--- src/rtl/uart_cfg.sv ---
// Parametrised full-duplex UART with runtime parity/stop selection and error flags.
// Define UART_CFG_RX_FIFO_EN to queue received words in an RX_FIFO_DEPTH-entry FIFO.
module uart_cfg #(
  parameter int WORD_LENGTH   = 8,
  parameter int CLKS_PER_BIT  = 16,
  parameter int RX_FIFO_DEPTH = 4
) (
  input  logic                   clk,
  input  logic                   reset,
  input  logic                   SerialDataIn,
  input  logic                   Clear_RX_Flag,
  input  logic [WORD_LENGTH-1:0] DATATX,
  input  logic                   Transmit,
  input  logic [1:0]             ParityMode,
  input  logic                   TwoStopBits,
  output logic [WORD_LENGTH-1:0] DATARX,
  output logic                   RX_FLAG,
  output logic                   ParityError,
  output logic                   FramingError,
  output logic                   Overrun,
  output logic                   SerialDataOut,
  output logic                   TX_BUSY
);

  localparam int BAUD_W = $clog2(CLKS_PER_BIT);
  localparam int BIT_W  = $clog2(WORD_LENGTH + 1);
  localparam logic [BAUD_W-1:0] BAUD_LAST = BAUD_W'(CLKS_PER_BIT - 1);
  localparam logic [BAUD_W-1:0] HALF_LAST = BAUD_W'(CLKS_PER_BIT / 2 - 1);
  localparam logic [BIT_W-1:0]  BIT_LAST  = BIT_W'(WORD_LENGTH - 1);

  if (CLKS_PER_BIT < 4 || RX_FIFO_DEPTH < 2) begin : g_bad_param
    $error("uart_cfg: CLKS_PER_BIT must be >= 4 and RX_FIFO_DEPTH >= 2");
  end

  typedef enum logic [2:0] {S_IDLE, S_START, S_DATA, S_PARITY, S_STOP} state_t;

  function automatic logic par_en(input logic [1:0] m);
    return m[0] ^ m[1];
  endfunction

  function automatic logic par_odd(input logic [1:0] m);
    return m[1] & ~m[0];
  endfunction

  // RX input synchroniser and falling-edge detect
  logic rx_s1, rx_s2, rx_prev, rx_fall;
  always_ff @(posedge clk or negedge reset) begin
    if (!reset) begin
      rx_s1   <= 1'b1;
      rx_s2   <= 1'b1;
      rx_prev <= 1'b1;
    end else begin
      rx_s1   <= SerialDataIn;
      rx_s2   <= rx_s1;
      rx_prev <= rx_s2;
    end
  end
  assign rx_fall = rx_prev & ~rx_s2;

  // RX frame FSM
  state_t                 rx_state, rx_next;
  logic [BAUD_W-1:0]      rx_baud;
  logic [BIT_W-1:0]       rx_bit;
  logic                   rx_stop_cnt, rx_two, rx_tick, rx_last_stop;
  logic [1:0]             rx_mode;
  logic [WORD_LENGTH-1:0] rx_shreg;
  logic                   rx_par_bit, rx_ferr_acc, rx_done, rx_perr_res, rx_ferr_res;

  assign rx_tick      = (rx_state == S_START) ? (rx_baud == HALF_LAST) : (rx_baud == BAUD_LAST);
  assign rx_last_stop = (rx_state == S_STOP) && rx_tick && (rx_stop_cnt || !rx_two);

  always_comb begin
    rx_next = rx_state;
    case (rx_state)
      S_IDLE:   if (rx_fall) rx_next = S_START;
      S_START:  if (rx_tick) rx_next = rx_s2 ? S_IDLE : S_DATA;
      S_DATA:   if (rx_tick && rx_bit == BIT_LAST) rx_next = par_en(rx_mode) ? S_PARITY : S_STOP;
      S_PARITY: if (rx_tick) rx_next = S_STOP;
      S_STOP:   if (rx_last_stop) rx_next = S_IDLE;
      default:  rx_next = S_IDLE;
    endcase
  end

  always_ff @(posedge clk or negedge reset) begin
    if (!reset) begin
      rx_state    <= S_IDLE;
      rx_baud     <= '0;
      rx_bit      <= '0;
      rx_stop_cnt <= 1'b0;
      rx_mode     <= 2'b00;
      rx_two      <= 1'b0;
      rx_ferr_acc <= 1'b0;
      rx_done     <= 1'b0;
      rx_perr_res <= 1'b0;
      rx_ferr_res <= 1'b0;
    end else begin
      rx_state <= rx_next;
      rx_done  <= rx_last_stop;
      if (rx_state == S_IDLE || rx_tick) rx_baud <= '0;
      else                               rx_baud <= rx_baud + 1'b1;
      if (rx_state == S_IDLE) begin
        rx_bit      <= '0;
        rx_stop_cnt <= 1'b0;
        rx_ferr_acc <= 1'b0;
        if (rx_fall) begin
          rx_mode <= ParityMode;
          rx_two  <= TwoStopBits;
        end
      end
      if (rx_state == S_DATA && rx_tick) rx_bit <= (rx_bit == BIT_LAST) ? '0 : rx_bit + 1'b1;
      if (rx_state == S_STOP && rx_tick) begin
        rx_stop_cnt <= 1'b1;
        if (!rx_s2) rx_ferr_acc <= 1'b1;
      end
      if (rx_last_stop) begin
        rx_ferr_res <= rx_ferr_acc | ~rx_s2;
        rx_perr_res <= par_en(rx_mode) & (rx_par_bit ^ (^rx_shreg) ^ par_odd(rx_mode));
      end
    end
  end

  always_ff @(posedge clk) begin
    if (rx_state == S_DATA && rx_tick)   rx_shreg   <= {rx_s2, rx_shreg[WORD_LENGTH-1:1]};
    if (rx_state == S_PARITY && rx_tick) rx_par_bit <= rx_s2;
  end

`ifdef UART_CFG_RX_FIFO_EN
  localparam int PTR_W = $clog2(RX_FIFO_DEPTH);
  logic [WORD_LENGTH+1:0] fifo_mem [RX_FIFO_DEPTH];
  logic [PTR_W:0]         wr_ptr, rd_ptr;
  logic                   fifo_empty, fifo_full, fifo_push, fifo_pop;

  assign fifo_empty = (wr_ptr == rd_ptr);
  assign fifo_full  = (wr_ptr[PTR_W] != rd_ptr[PTR_W]) &&
                      (wr_ptr[PTR_W-1:0] == rd_ptr[PTR_W-1:0]);
  assign fifo_pop   = Clear_RX_Flag && !fifo_empty;
  assign fifo_push  = rx_done && (!fifo_full || fifo_pop);

  // A completing frame only overruns when no slot is freed in the same cycle
  always_ff @(posedge clk or negedge reset) begin
    if (!reset) begin
      wr_ptr  <= '0;
      rd_ptr  <= '0;
      Overrun <= 1'b0;
      for (int i = 0; i < RX_FIFO_DEPTH; i++) fifo_mem[i] <= '0;
    end else begin
      if (fifo_push) begin
        fifo_mem[wr_ptr[PTR_W-1:0]] <= {rx_perr_res, rx_ferr_res, rx_shreg};
        wr_ptr <= wr_ptr + 1'b1;
      end
      if (fifo_pop) rd_ptr <= rd_ptr + 1'b1;
      if (rx_done && !fifo_push) Overrun <= 1'b1;
      else if (Clear_RX_Flag)    Overrun <= 1'b0;
    end
  end

  logic [WORD_LENGTH+1:0] fifo_head;
  assign fifo_head    = fifo_mem[rd_ptr[PTR_W-1:0]];
  assign DATARX       = fifo_head[WORD_LENGTH-1:0];
  assign FramingError = fifo_head[WORD_LENGTH] & ~fifo_empty;
  assign ParityError  = fifo_head[WORD_LENGTH+1] & ~fifo_empty;
  assign RX_FLAG      = ~fifo_empty;
`else
  // Completion beats a simultaneous clear, and then does not count as overrun
  always_ff @(posedge clk or negedge reset) begin
    if (!reset) begin
      DATARX       <= '0;
      RX_FLAG      <= 1'b0;
      ParityError  <= 1'b0;
      FramingError <= 1'b0;
      Overrun      <= 1'b0;
    end else if (rx_done) begin
      DATARX       <= rx_shreg;
      RX_FLAG      <= 1'b1;
      ParityError  <= rx_perr_res;
      FramingError <= rx_ferr_res;
      Overrun      <= Clear_RX_Flag ? 1'b0 : (Overrun | RX_FLAG);
    end else if (Clear_RX_Flag) begin
      RX_FLAG      <= 1'b0;
      ParityError  <= 1'b0;
      FramingError <= 1'b0;
      Overrun      <= 1'b0;
    end
  end
`endif

  // TX frame FSM
  state_t                 tx_state, tx_next;
  logic [BAUD_W-1:0]      tx_baud;
  logic [BIT_W-1:0]       tx_bit;
  logic                   tx_stop_cnt, tx_two, tx_tick, tx_par;
  logic [1:0]             tx_mode;
  logic [WORD_LENGTH-1:0] tx_shreg;

  assign tx_tick = (tx_baud == BAUD_LAST);

  always_comb begin
    tx_next = tx_state;
    case (tx_state)
      S_IDLE:   if (Transmit) tx_next = S_START;
      S_START:  if (tx_tick) tx_next = S_DATA;
      S_DATA:   if (tx_tick && tx_bit == BIT_LAST) tx_next = par_en(tx_mode) ? S_PARITY : S_STOP;
      S_PARITY: if (tx_tick) tx_next = S_STOP;
      S_STOP:   if (tx_tick && (tx_stop_cnt || !tx_two)) tx_next = S_IDLE;
      default:  tx_next = S_IDLE;
    endcase
  end

  always_ff @(posedge clk or negedge reset) begin
    if (!reset) begin
      tx_state    <= S_IDLE;
      tx_baud     <= '0;
      tx_bit      <= '0;
      tx_stop_cnt <= 1'b0;
      tx_mode     <= 2'b00;
      tx_two      <= 1'b0;
    end else begin
      tx_state <= tx_next;
      if (tx_state == S_IDLE || tx_tick) tx_baud <= '0;
      else                               tx_baud <= tx_baud + 1'b1;
      if (tx_state == S_IDLE) begin
        tx_bit      <= '0;
        tx_stop_cnt <= 1'b0;
        if (Transmit) begin
          tx_mode <= ParityMode;
          tx_two  <= TwoStopBits;
        end
      end
      if (tx_state == S_DATA && tx_tick) tx_bit <= (tx_bit == BIT_LAST) ? '0 : tx_bit + 1'b1;
      if (tx_state == S_STOP && tx_tick) tx_stop_cnt <= 1'b1;
    end
  end

  always_ff @(posedge clk) begin
    if (tx_state == S_IDLE && Transmit) begin
      tx_shreg <= DATATX;
      tx_par   <= (^DATATX) ^ par_odd(ParityMode);
    end else if (tx_state == S_DATA && tx_tick) begin
      tx_shreg <= tx_shreg >> 1;
    end
  end

  always_comb begin
    SerialDataOut = 1'b1;
    case (tx_state)
      S_START:  SerialDataOut = 1'b0;
      S_DATA:   SerialDataOut = tx_shreg[0];
      S_PARITY: SerialDataOut = tx_par;
      default:  SerialDataOut = 1'b1;
    endcase
  end

  assign TX_BUSY = (tx_state != S_IDLE);

endmodule

--- config.mk ---
export PLATFORM = ihp-sg13g2
export DESIGN_NAME = uart_cfg
export DESIGN_NICKNAME = d
export VERILOG_FILES = /design/src/rtl/uart_cfg.sv
export SDC_FILE = /design/constraint.sdc
export NUM_CORES = 1
export LEC_CHECK = 0
export BUFFER_PORTS_ARGS = -buffer_cell sg13g2_buf_4
export CORE_ASPECT_RATIO = 0.75
export CORE_MARGIN = 22
export CORE_UTILIZATION = 35
export CTS_CLUSTER_DIAMETER = 30
export DETAILED_ROUTE_END_ITERATION = 8
export PLACE_DENSITY = 0.64
export SLEW_MARGIN = 20
export SYNTH_ARGS = -nofsm -noshare
export SYNTH_HDL_FRONTEND = slang
export SYNTH_SLANG_ARGS = --single-unit
--- constraint.sdc ---
create_clock -name clk -period 2.5 [get_ports clk]
set_clock_uncertainty 0.1 [all_clocks]
set_input_delay 0.125 -clock clk [delete_from_list [all_inputs] [get_ports clk]]
set_output_delay 0.125 -clock clk [all_outputs]
set_load 0.01 [all_outputs]
==> Word-level counts from Yosys, hierarchy flattened <==
Cells that the tools add are included.
{ "word_totals": {"register_bits": 67, "elab_cells": 140, "in_bits": 16} }
{ "op_classes": {"bitwise": 14, "n_reduce_logical": 31, "n_addsub": 4, "n_mux": 40, "n_eq_ne": 23} }
{ "op_table": {"columns": ["operator", "n"], "rows": [
  ["3-bit 2-to-1 mux", 12],
  ["4-bit 2-to-1 mux", 8],
  ["3-bit case mux with 5 select lines", 2],
  ["2-bit inequality test, second input constant", 10],
  ["4-bit by 1-bit adder with 4-bit output, second input constant", 4],
  ["8-bit 2-to-1 mux", 2],
  ["8-bit parity", 2],
  ["1-bit 2-to-1 mux", 14],
  ["3-bit by 2-bit == test with 1-bit output, second input constant", 4],
  ["4-bit by 3-bit == test with 1-bit output, second input constant", 3],
  ["2-bit nonzero test", 6],
  ["1-bit logical AND", 10],
  ["5-bit AND reduction", 2],
  ["4-bit == test, second input constant", 2],
  ["3-bit by 1-bit == test with 1-bit output, second input constant", 2],
  ["3-bit == test, second input constant", 2],
  ["3-bit logical NOT", 2],
  ["1-bit bitwise XOR", 5],
  ["1-bit AND", 4],
  ["1-bit logical OR", 4],
  ["2-bit AND reduction", 2],
  ["1-bit NOT", 3],
  ["1-bit case mux with 3 select lines", 1],
  ["3-bit nonzero test", 1],
  ["3 further kinds", 5]
]} }

==> Depth between registers and ports, before layout <==
Gate-level depths: netlist of the first run.
{ "logic_depth": {"depth_word": 6, "depth_mapped": 9} }

==> Least setup slack after synthesis of the first run <==
No wires, ideal clock.
{ "synth_timing": {"path_type": "register to register", "start": "register rx_baud[0]", "end": "register rx_state[1]", "setup_time_ns": 0.119, "t_arrival_ns": 0.932, "path_stages_with_launch": 8, "slack_ns": 1.349, "cell_sequence": "dfrbpq_1 and3_1 buf_8 nand3_1 nand2b_2 nand3b_1 or4_1 nand3_1"} }
{ "synth_via": {"elab_chain_len": 6, "word_cells_on_any_way": 11} }
{ "synth_lines": {"columns": ["element", "line", "text"], "rows": [
  ["from (decl)", "62", "logic [BAUD_W-1:0] rx_baud;"],
  ["from (signal assigned)", "100", "else rx_baud <= rx_baud + 1'b1;"],
  ["4-bit == test / 4-bit by 3-bit == test with 1-bit output (equally long branches)", "69", "assign rx_tick = (rx_state == S_START) ? (rx_baud == HALF_LAST) : (rx_baud == BAUD_LAST);"],
  ["1-bit 2-to-1 mux *", "69", null],
  ["1-bit logical AND (2 in series)", "70", "assign rx_last_stop = (rx_state == S_STOP) && rx_tick && (rx_stop_cnt || !rx_two);"],
  ["2-bit inequality test (no line)", null, null],
  ["5-bit AND reduction (no line) *", null, null],
  ["to (signal assigned)", "97", "rx_state <= rx_next;"],
  ["to (decl)", "61", "state_t rx_state, rx_next;"]
]} }
Mark *: on every way between the ends. The rest lies on a longest branch, timed or not.
A chain may end at the register's enable or synchronous reset.

==> Final worst setup path of the first run <==
{ "layout_timing": {"start": "register tx_baud[0]", "end": "register tx_shreg[0]"} }
{ "layout_via": {"elab_chain_len": 3} }
{ "layout_lines": {"columns": ["element", "line", "text"], "rows": [
  ["from (decl)", "189", "logic [BAUD_W-1:0] tx_baud;"],
  ["from (signal assigned)", "220", "else tx_baud <= tx_baud + 1'b1;"],
  ["4-bit == test", "195", "assign tx_tick = (tx_baud == BAUD_LAST);"],
  ["1-bit logical AND", "238", "end else if (tx_state == S_DATA && tx_tick) begin"],
  ["2-bit nonzero test (no line)", null, null],
  ["to (signal assigned)", "239", "tx_shreg <= tx_shreg >> 1;"],
  ["to (decl)", "193", "logic [WORD_LENGTH-1:0] tx_shreg;"]
]} }
No other way between the ends.

==> summary.md, run 1 <==
| Metric | Value |
|---|---|
| Outcome | `complete, but fails checks` |
| Failing checks | `max-fanout violations` |
| Chip height | `156.6 µm` |
| Critical Path Source | `tx_baud[0]$_DFF_PN0_` |
| Bufs and invs on worst path | `1` |
| Signed area change from the synthesized netlist to the final layout | `24.10%` |
| Initial Util | `36.04%` |
| Final antenna-violating net count | `0` |
| Number of synthesis warnings | `1` |
| Post-Syn Area per Cell | `20.54 µm²` |
| Number of unique standard cell types used by synthesis | `34` |
| Mux cell area share after synthesis | `11.35%` |
| Path type of the worst setup path | `reg -> reg` |
| Portion of the post-synthesis area used by sequential elements | `55.47%` |
| Resized cells post-CTS | `0` |
| Maximum number of buffers from clock root to sink | `2` |
| Register bit count reported by yosys | `67` |
| Leading cell types by total area after synthesis | `sg13g2_dfrbpq_1, sg13g2_mux2_1, sg13g2_xnor2_1` |
| Max-fanout violation count | `1` |
| Filler cell count | `949` |
| Clock H-tree levels | `4` |
| Simple logic cell fraction of the synthesized area | `13.00%` |
| Global-route wire length before repair | `14010 µm` |
| Reg-to-reg critical path startpoint | `tx_baud[0]$_DFF_PN0_` |
| Post-synthesis xor/xnor area fraction | `6.624%` |
| Peak per-stage delay on the critical path | `260 ps` |
| Vias in the first global route | `2335` |
| Pwr dens | `527.2 nW/µm²` |
| Share of the synthesized area in the top cell type | `55.47%` |
| Worst-path clk slew | `30 ps` |
| Area leader, netlist | `sg13g2_dfrbpq_1` |
| Total Routed Length | `8592 µm` |
| Final number of max-transition violations | `0` |
| Well Taps | `0` |
| Worst IR Drop VDD | `52.21 mV` |
| CORE AREA | `16420 µm²` |
| Clock tree sinks | `67` |
| Chain of cells forming the critical path | `nand4_1, or2_1, buf_1, mux2_1, mux2_1` |
| Post-Syn Area | `5917 µm²` |
| Startpoint of the tightest hold check path | `rx_s1$_DFF_PN1_` |
| Total grt overflow | `0` |
| Number of post-CTS setup repair buffers | `0` |
| CP max FO | `8` |
| Vias per std cell | `5.619` |
| Global router's overall resource usage | `4.167%` |
| Initial antenna violation count | `0` |
| Number of maximum-capacitance violations | `0` |
| Count of mapped cells out of synthesis | `288` |
| Weighted congestion at the end of routability-driven global placement | `0.4647` |
| Time the final worst path needs with I/O delays and setup | `1425 ps` |
| Number of CTS-inserted buffers | `17` |
| Placed cell count | `336` |
| Setup-failing EPs final | `0` |
| Family with the most delay on the worst path | `simple AND/OR/NAND/NOR gates` |
| Standard-cell row count | `29` |
| Antenna Cells | `0` |
| Routed len/inst | `22.55 µm` |
| Hold Vio Cnt, Final | `0` |
| RSZ-0062 raised after global routing | `no` |
| Hold/Removal Path Class | `reg -> reg` |
| CTS tree | `done` |
| Floorplan die width | `194.1 µm` |
| DRC violation count after routing | `0` |
| Final worst path period share | `57.02%` |
| Transition at the pin with the smallest max-transition slack | `279.1 ps` |
| F_max | `701.5 MHz` |
| Setup TNS | `0 ps` |
| DRT Pass-1 Iters | `4` |
| Count of input and output buffers | `29` |
| Slowest cell on the critical path | `sg13g2_nand4_1` |
| Max-Slew Margin vs Limit | `88.87%` |
| Fraction of the mapped netlist area in compound gates | `6.899%` |
| Maximum number of pins on one net before global-route repair | `17` |
| Root Driver | `sg13g2_buf_8` |
| Main combinational cell family by area after synthesis | `simple AND/OR/NAND/NOR gates` |
| DIE AREA | `30400 µm²` |
| Cell mode on critical path | `sg13g2_mux2_1` |
| Arrival time at the worst endpoint | `1500 ps` |
| CP Launch Type | `register` |
| Post-detailed-placement half-perimeter wirelength | `6344 µm` |
| Required arrival time at the worst endpoint | `2570 ps` |
| Share of cells above drive strength 1 | `13.39%` |
| Type of element capturing the critical path | `register` |
| Insertion delay of the later-clocked pin in the worst-skew pair | `290 ps` |
| Main flop type after synthesis | `sg13g2_dfrbpq_1` |
| First DRT Iteration DRCs | `59` |
| Leakage power | `622.3 nW` |
| Vias | `2141` |
| Boundary pin count | `30` |
| Layout Cells excl Fill | `381` |
| Number of nets in the final layout | `386` |
-- metal layers --
layer	routed length [µm]	vias up	GRT usage, %
Metal5	0	-	0
Metal1	-	1187	-
Metal3	4281	12	7.542
Metal4	67	0	0
Metal2	4243	942	9.291
-- cell families (layout without fill, tap and decap cells) --
kind of cell,count (synthesis),in the layout
and+or+nand+nor,85,85
xor gates and xnor gates,27,27
buffers and inverters,28,104
other,1,18
muxes,37,37
AOI/OAI and AO/OA,43,43
DFF,67,67
-- placed cells by master (no fill, tap or decap), drive strengths merged, types with 4 or more instances in the layout --
| master | n |
|---|---|
| a21o | 4 |
| a21oi | 13 |
| buf | 61 |
| dfrbpq | 67 |
| dlygate4sd3 | 15 |
| inv | 28 |
| mux2 | 37 |
| nand2 | 14 |
| nand2b | 8 |
| nand3 | 11 |
| nor2 | 26 |
| nor2b | 5 |
| nor3 | 4 |
| o21ai | 24 |
| tiehi | 18 |
| xnor2 | 18 |
| xor2 | 9 |
-- metrics by stage --
step / hold WS, ps / utilization (%) / total power (W) / worst slack [ps] / cell area (µm²)
after floorplan: 75.84 / - / 0.002427 / 1349 / 6040
after global placement: 91.45 / 38.24 / 0.002497 / 1123 / 6278
after detailed placement: 91.08 / 38.24 / 0.002515 / 1094 / 6278
after CTS: 98.69 / 44.73 / 0.003902 / 1065 / 7343
after global routing: 101.6 / 44.73 / 0.004040 / 939.5 / 7343
final: 95.94 / 44.73 / 0.003871 / 1075 / 7343
-- synth_stat cells, types with 4 or more instances --
| cell | n |
|---|---|
| sg13g2_a21o_1 | 4 |
| sg13g2_a21oi_1 | 13 |
| sg13g2_buf_8 | 6 |
| sg13g2_dfrbpq_1 | 67 |
| sg13g2_inv_1 | 14 |
| sg13g2_mux2_1 | 37 |
| sg13g2_nand2_1 | 13 |
| sg13g2_nand2b_1 | 7 |
| sg13g2_nand3_1 | 11 |
| sg13g2_nor2_1 | 26 |
| sg13g2_nor2b_1 | 5 |
| sg13g2_o21ai_1 | 24 |
| sg13g2_xnor2_1 | 18 |
| sg13g2_xor2_1 | 9 |
-- state kept, by name (all words and copies together), names as in the netlist, 2 cells and up --
register / flops
tx_bit: 4
tx_shreg: 8
rx_baud: 4
tx_mode: 2
tx_state: 3
rx_mode: 2
rx_bit: 4
tx_baud: 4
rx_state: 3
rx_shreg: 8
DATARX: 8
-- where the power goes --
group          switching (W)  internal [W]  total, W
clock               0.000387      0.000971   0.00136
sequential          0.000122       0.00176   0.00189
combinational       0.000303      0.000325  0.000628
total               0.000812       0.00306   0.00387
-- what timing repair did --
item                       4_1_cts  5_1_grt
hold endpoints to repair        24        0
setup endpoints to repair        0        0
hold buffers                    15        0
-- final cells by class --
type	count	area (µm²)	share of cell area [%]
tie cells	18	130.6	1.779
clock buffers	17	749.3	10.21
inverters	15	94.35	1.285
repair buffers	59	774.7	10.55
flip-flops and latches	67	3282	44.70
multi-input cells	192	2241	30.52
clock inverters	13	70.76	0.9637
-- worst paths after layout --
kind                                         endpoint  cells after the start  slack, ps
worst max-delay path            tx_shreg[0]$_DFFE_PP_                      5       1070
worst min-delay path                  rx_s2$_DFF_PN1_                      0        100
worst max register to register  tx_shreg[0]$_DFFE_PP_                      5       1070
worst min register to register        rx_s2$_DFF_PN1_                      0        100
max in group asynchronous        rx_baud[2]$_DFF_PN0_                      5       1240
min in group asynchronous           rx_done$_DFF_PN0_                      2        310
Power figures use the tool's default switching activity.
==> run 2: changes to the inputs <==
--- a/config.mk
+++ b/config.mk
@@ -11,7 +11,7 @@
 export CORE_UTILIZATION = 35
 export CTS_CLUSTER_DIAMETER = 30
 export DETAILED_ROUTE_END_ITERATION = 8
-export PLACE_DENSITY = 0.64
+export PLACE_DENSITY = 0.66
 export SLEW_MARGIN = 20
 export SYNTH_ARGS = -nofsm -noshare
 export SYNTH_HDL_FRONTEND = slang
==> constraint.sdc (replaced) <==
create_clock -name clk -period 1.25 [get_ports clk]
set_clock_uncertainty 0.1 [all_clocks]
set_input_delay 0.0625 -clock clk [delete_from_list [all_inputs] [get_ports clk]]
set_output_delay 0.0625 -clock clk [all_outputs]
set_load 0.01 [all_outputs]
==> run 2 against run 1 <==
Compared with the run above:
- the run still ends with max-fanout violations unresolved
- routed wire length up 5.0%
- first-iteration DRC count down 6.8%
- power increased by 100%
==> summary.md, run 2 (synthesis results as in run 1) <==
| Metric | Value |
|---|---|
| Outcome | `complete, but fails checks` |
| Failing checks | `max-fanout violations` |
| Weighted congestion at the end of routability-driven global placement | `0.4597 (-1.1%)` |
| Final number of max-transition violations | `0 (unchanged)` |
| Setup-failing EPs final | `0 (unchanged)` |
| Hold Vio Cnt, Final | `0 (unchanged)` |
| Pwr dens | `1047 nW/µm² (+99%)` |
| WHS Endpoint | `rx_s2$_DFF_PN1_` |
| Post-detailed-placement half-perimeter wirelength | `6535 µm (+3.0%)` |
| Time the final worst path needs with I/O delays and setup | `1188 ps (-237.7 ps)` |
| CP max FO | `4 (-4)` |
| Boundary pin count | `30 (unchanged)` |
| Global router's overall resource usage | `4.298% (+0.13 points)` |
| CTS tree | `done` |
| R2r worst-path depth | `6 (+1)` |
| Leading cell type in the layout, fill and taps excluded | `sg13g2_dfrbpq_1` |
| Worst-path clk slew | `30 ps (about the same)` |
| Worst hold path depth | `0 (unchanged)` |
| Antenna Cells | `0 (unchanged)` |
| CORE AREA | `16420 µm² (unchanged)` |
| Required arrival time at the worst endpoint | `1320 ps (-1250 ps)` |
| Vias per std cell | `5.594 (-0.45%)` |
| Total area of sequential cells | `3290 µm² (+0.22%)` |
| Startpoint of the tightest hold check path | `rx_s1$_DFF_PN1_` |
| Final antenna-violating net count | `0 (unchanged)` |
| Max-fanout violation count | `1 (unchanged)` |
| Number of nets in the final layout | `409 (+6.0%)` |
| F_max | `841.9 MHz (+20%)` |
| Worst IR Drop VDD | `10.01 mV (-81%)` |
| Vias in the first global route | `2473 (+5.9%)` |
| Vias | `2260 (+5.6%)` |
| Share of cells above drive strength 1 | `17.57% (+4.2 points)` |
| Total grt overflow | `0 (unchanged)` |
| Signed area change from the synthesized netlist to the final layout | `28.06%` |
| Initial antenna violation count | `0 (unchanged)` |
| Metal4 Routed Length | `31 µm (-54%)` |
| Tightest hold margin | `91.61 ps (-4.332 ps)` |
| Worst setup slack for register-to-register paths | `60 ps (-1010 ps)` |
| Chip height | `156.6 µm (unchanged)` |
| DIE AREA | `30400 µm² (unchanged)` |
| Type of element capturing the critical path | `register` |
| Clock H-tree levels | `4 (unchanged)` |
| Well Taps | `0 (unchanged)` |
| Initial Util | `36.04% (unchanged)` |
| DRT Pass-1 Iters | `4 (unchanged)` |
| Final Total Pwr | `0.007931 W (+100%)` |
| Registers with the most flip-flops | `DATARX (8), rx_shreg (8), tx_shreg (8)` |
| CP Launch Type | `register` |
| Final worst path period share | `95.02% (+38 points)` |
| Total Routed Length | `9024 µm (+5.0%)` |
| DRC violation count after routing | `0 (unchanged)` |
| Path type of the worst setup path | `reg -> reg` |
| Arrival time at the worst endpoint | `1260 ps (-240 ps)` |
| Hold/Removal Path Class | `reg -> reg` |
| Capturing point of the worst reg2reg path | `rx_state[1]$_DFFE_PN0P_` |
| Insertion delay of the later-clocked pin in the worst-skew pair | `290 ps (about the same)` |
| Maximum number of buffers from clock root to sink | `2 (unchanged)` |
| Reg-to-reg critical path startpoint | `rx_bit[1]$_DFFE_PN0P_` |
| Max-Slew Margin vs Limit | `91.21% (+2.3 points)` |
| Clock tree sinks | `67 (unchanged)` |
| Transition at the pin with the smallest max-transition slack | `220.3 ps (-58.82 ps)` |
| Amount of wire on Metal3 after detailed routing | `4342 µm (+1.4%)` |
| Metal2 WL | `4650 µm (+9.6%)` |
| Standard-cell row count | `29 (unchanged)` |
| Leakage power | `609.8 nW (-2.0%)` |
| Number of CTS-inserted buffers | `17 (unchanged)` |
| Floorplan die width | `194.1 µm (unchanged)` |
| Root Driver | `sg13g2_buf_8` |
| Multi-input combinational cell area | `2252 µm² (+0.49%)` |
| Count of input and output buffers | `29 (unchanged)` |
| Global-route wire length before repair | `14620 µm (+4.3%)` |
| Routed len/inst | `22.34 µm (-0.95%)` |
| Maximum number of pins on one net before global-route repair | `17 (unchanged)` |
| Number of maximum-capacitance violations | `0 (unchanged)` |
| First DRT Iteration DRCs | `55 (-6.8%)` |
| Most used cells in the layout excluding fill and tap cells | `sg13g2_dfrbpq_1, sg13g2_mux2_1, sg13g2_buf_4` |
| Filler cell count | `943 (-0.63%)` |
==> run 2: cell types whose count changed in the layout (fill, tap and decap cells not counted), sizes merged <==
cell / delta
buf: +23
==> run 2: stage by stage <==
step | TNS [ps] | util [%] | setup slack, ps | area, µm² | std cells
after global routing | -19.66 | 46.15 | -19.66 | 7577 | 404
after floorplan | 0 | - | 99.23 | 6040 | 305
final | 0 | 46.15 | 62.26 | 7577 | 404
after detailed placement | 0 | 39.21 | 65.17 | 6437 | 354
after global placement | 0 | 39.21 | 101.3 | 6437 | 354
after CTS | 0 | 45.74 | 17.87 | 7510 | 400
==> run 2: layout make-up <==
type,instances,area share [%]
Tie cell,18,1.724
Sequential cell,67,43.41
Inverter,15,1.245
Multi-Input combinational cell,192,29.72
Timing Repair Buffer,82,13.07
Clock inverter,13,0.9339
Clock buffer,17,9.890
==> run 2: layer usage <==
metal	up-vias	part of all wire (%)	GRT usage, %
Metal1	1240	-	-
Metal2	1014	52	10.16
Metal4	0	0.34	0
Metal5	-	0	0
Metal3	6	48	7.334
==> run 2: worst max path at each step <==
stage	start	to	slack (ps)	cells after the start
floorplan	rx_baud[0]$_DFF_PN0_	rx_state[1]$_DFFE_PN0P_	100	7
global placement	rx_state[1]$_DFFE_PN0P_	rx_bit[2]$_DFFE_PN0P_	100	6
detailed placement	rx_state[0]$_DFFE_PN0P_	rx_state[1]$_DFFE_PN0P_	70	7
CTS	rx_baud[2]$_DFF_PN0_	rx_state[1]$_DFFE_PN0P_	20	6
global route	rx_bit[0]$_DFFE_PN0P_	rx_state[1]$_DFFE_PN0P_	-20	6
finish	rx_bit[1]$_DFFE_PN0P_	rx_state[1]$_DFFE_PN0P_	60	6
==> run 2: what timing repair did <==
item / 4_1_cts / 5_1_grt
hold buffers: 15 / 0
setup buffers: 1 / 4
hold endpoints to repair: 20 / 0
setup endpoints to repair: 1 / 9
pin swaps: 1 / 7
gates resized for setup: 0 / 14
==> run 2: where the power goes <==
part	total [W]	internal, W	switching, W
Clock	0.00273	0.00194	0.000784
Sequential	0.00376	0.00354	0.000223
Combinational	0.00144	0.000764	0.000680
Total	0.00793	0.00624	0.00169
==> run 2: worst max-delay path, cell delays in order (launching register included) <==
cell	delay (ps)
sg13g2_dfrbpq_1	220
sg13g2_nand3_1	160
sg13g2_nor3_2	120
sg13g2_nor4_1	60
sg13g2_nand3b_1	170
sg13g2_or4_1	200
sg13g2_nand3_1	50
==> run 3: changes to the inputs <==
--- a/config.mk
+++ b/config.mk
@@ -11,8 +11,8 @@
 export CORE_UTILIZATION = 35
 export CTS_CLUSTER_DIAMETER = 30
 export DETAILED_ROUTE_END_ITERATION = 8
-export PLACE_DENSITY = 0.66
-export SLEW_MARGIN = 20
+export PLACE_DENSITY = 0.64
+export RECOVER_POWER = 25
 export SYNTH_ARGS = -nofsm -noshare
 export SYNTH_HDL_FRONTEND = slang
 export SYNTH_SLANG_ARGS = --single-unit
==> constraint.sdc (replaced) <==
create_clock -name clk -period 1.4 [get_ports clk]
set_clock_uncertainty 0.1 [all_clocks]
set_input_delay 0.07 -clock clk [delete_from_list [all_inputs] [get_ports clk]]
set_output_delay 0.07 -clock clk [all_outputs]
set_load 0.01 [all_outputs]
==> run 3 against run 2 <==
Compared with the run above:
- the run still ends with max-fanout violations unresolved
- worst setup slack gained 42 ps
- sequential cell count is the same
- first-iteration DRC count grew 96%
- global-route usage shrank 0.12 points
- highest routed layer unchanged
- design area shrank 2.3%
- clock power shrank 11%
- routed wire length shrank 2.3%
- combinational power shrank 19%
- critical path depth is the same
- cell count shrank 4.0%
- utilization shrank 1.1 points
==> summary.md, run 3 (synthesis results as in run 1) <==
| Metric | Value |
|---|---|
| Outcome | `complete, but fails checks` |
| Failing checks | `max-fanout violations` |
| Antenna Cells | `0 (unchanged)` |
| Number of nets in the final layout | `393 (-3.9%)` |
| Share of cells above drive strength 1 | `13.66% (-3.9 points)` |
| Transition at the pin with the smallest max-transition slack | `243.0 ps (+22.64 ps)` |
| Vias in the first global route | `2378 (-3.8%)` |
| DRT Pass-1 Iters | `4 (unchanged)` |
| Metal3 usage in global routing | `7.357% (+0.023 points)` |
| Hold Vio Cnt, Final | `0 (unchanged)` |
| Final antenna-violating net count | `0 (unchanged)` |
| Signed area change from the synthesized netlist to the final layout | `25.05%` |
| R2r worst-path depth | `6 (unchanged)` |
| Switching component of the power | `0.001477 W (-12%)` |
| Insertion delay of the later-clocked pin in the worst-skew pair | `290 ps (about the same)` |
| Weighted congestion at the end of routability-driven global placement | `0.4632 (+0.76%)` |
| Final worst path period share | `92.58% (-2.4 points)` |
| Tightest hold margin | `92.58 ps (+0.9705 ps)` |
| Time the final worst path needs with I/O delays and setup | `1296 ps (+108.4 ps)` |
| DIE AREA | `30400 µm² (unchanged)` |
| Number of CTS-inserted buffers | `17 (unchanged)` |
| Chip height | `156.6 µm (unchanged)` |
| Busiest grt layer | `Metal2` |
| Clock H-tree levels | `4 (unchanged)` |
| Setup-failing EPs final | `0 (unchanged)` |
| CTS tree | `done` |
| Worst IR Drop VDD | `14.74 mV (+47%)` |
| Routed len/inst | `22.73 µm (+1.8%)` |
| CORE AREA | `16420 µm² (unchanged)` |
| Post-route setup slack | `103.9 ps (+41.60 ps)` |
| Clk network pwr share | `35.0% (+0.6 points)` |
| Maximum number of buffers from clock root to sink | `2 (unchanged)` |
| Boundary pin count | `30 (unchanged)` |
| Number of maximum-capacitance violations | `0 (unchanged)` |
| Worst hold path depth | `0 (unchanged)` |
| Floorplan die width | `194.1 µm (unchanged)` |
| Type of element capturing the critical path | `register` |
| Most used cells in the layout excluding fill and tap cells | `sg13g2_dfrbpq_1, sg13g2_mux2_1, sg13g2_buf_4` |
| Count of input and output buffers | `29 (unchanged)` |
| RSZ-0062 raised after global routing | `no` |
| Path type of the worst setup path | `reg -> reg` |
| DRC violation count after routing | `0 (unchanged)` |
| Setup slack after placement | `123.6 ps (+58.46 ps)` |
| Worst-path clk slew | `30 ps (about the same)` |
| Clock tree sinks | `67 (unchanged)` |
| Maximum number of pins on one net before global-route repair | `17 (unchanged)` |
| Leakage power | `621.2 nW (+1.9%)` |
| Final number of max-transition violations | `0 (unchanged)` |
| Placed cell count | `342 (-3.4%)` |
| Required arrival time at the worst endpoint | `1460 ps (+140 ps)` |
| Hold/Removal Path Class | `reg -> reg` |
| Vias | `2207 (-2.3%)` |
| Total grt overflow | `0 (unchanged)` |
| Arrival time at the worst endpoint | `1360 ps (+100 ps)` |
| Metal2 track demand over resource | `9.590% (-0.57 points)` |
| Registers with the most flip-flops | `DATARX (8), rx_shreg (8), tx_shreg (8)` |
| Leading cell type in the layout, fill and taps excluded | `sg13g2_dfrbpq_1` |
| Sequential Power Share | `48.3% (+0.9 points)` |
| Root Driver | `sg13g2_buf_8` |
| Layout Cells excl Fill | `388 (-4.0%)` |
| Well Taps | `0 (unchanged)` |
| Post-detailed-placement half-perimeter wirelength | `6450 µm (-1.3%)` |
| Standard-cell row count | `29 (unchanged)` |
| CP Launch Type | `register` |
| F_max | `771.5 MHz (-8.4%)` |
| Total Routed Length | `8820 µm (-2.3%)` |
| Pwr dens | `941.9 nW/µm² (-10%)` |
| CP max FO | `7 (+3)` |
| Global router's overall resource usage | `4.180% (-0.12 points)` |
| Max-Slew Margin vs Limit | `90.31% (-0.90 points)` |
| Combinational power share | `16.7% (-1.5 points)` |
| Max-fanout violation count | `1 (unchanged)` |
| Initial Util | `36.04% (unchanged)` |
| Cell-internal power | `0.005492 W (-12%)` |
| Global routing usage on Metal4 | `0% (unchanged)` |
| Switching Share | `21.19% (-0.075 points)` |
| Vias per std cell | `5.688 (+1.7%)` |
| First DRT Iteration DRCs | `108 (+96%)` |
| Setup TNS | `0 ps (unchanged)` |
| Global-route wire length before repair | `14260 µm (-2.4%)` |
| Initial antenna violation count | `0 (unchanged)` |
run 3: cell count changes in the layout (fill, tap and decap cells not counted), sizes merged:
cell / change
buf: -17
dlygate4sd2: +1
run 3: metrics by stage:
step / area (µm²) / power (W) / utilization (%)
after floorplan: 6040 / 0.004333 / -
after global placement: 6338 / 0.004485 / 38.61
after detailed placement: 6338 / 0.004509 / 38.61
after CTS: 7403 / 0.007002 / 45.09
after global routing: 7399 / 0.007236 / 45.07
final: 7399 / 0.006969 / 45.07
run 3: worst paths after layout:
check | start | slack, ps | end
max | rx_baud[0]$_DFF_PN0_ | 100 | rx_state[1]$_DFFE_PN0P_
min | rx_s1$_DFF_PN1_ | 90 | rx_s2$_DFF_PN1_
max reg2reg | rx_baud[0]$_DFF_PN0_ | 100 | rx_state[1]$_DFFE_PN0P_
min reg2reg | rx_s1$_DFF_PN1_ | 90 | rx_s2$_DFF_PN1_
max in group asynchronous | reset | 430 | DATARX[5]$_DFFE_PN0P_
min in group asynchronous | reset | 350 | tx_state[1]$_DFFE_PN0P_
run 3: power groups by stage:
stage	Sequential (W)	Clock, W	Combinational, W
2_1_floorplan	0.00330	0	0.00103
3_3_place_gp	0.00338	0	0.00110
3_5_place_dp	0.00339	0	0.00112
4_1_cts	0.00337	0.00248	0.00115
5_1_grt	0.00341	0.00255	0.00128
6_report	0.00337	0.00244	0.00116
run 3: final cells by class:
class                   count  area (µm²)
clock buffers              17       749.3
clock inverters            13       70.76
fillers                   930        9018
inverters                  15       94.35
multi-input cells         192        2241
flip-flops and latches     67        3282
tie cells                  18       130.6
repair buffers             66       831.0
run 3: what timing repair did:
| action | in CTS | in global routing |
|---|---|---|
| hold buffers | 15 | 0 |
| hold endpoints to repair | 22 | 0 |
| resized for setup | 0 | 2 |
| setup buffers | 0 | 1 |
| setup endpoints to repair | 0 | 1 |
run 3: critical path, cell delays in order (launching register included):
cell	delay, ps
sg13g2_dfrbpq_1	220
sg13g2_and3_1	230
sg13g2_nand3_1	150
sg13g2_nand2b_2	60
sg13g2_nand3b_1	160
sg13g2_or4_1	200
sg13g2_nand3_1	50
run 3: metal layers:
metal | share of wire [%] | vias up | wire [µm]
Metal1 | - | 1203 | -
Metal3 | 49 | 12 | 4304
Metal2 | 51 | 992 | 4468
Metal5 | 0 | - | 0
Metal4 | 0.53 | 0 | 47
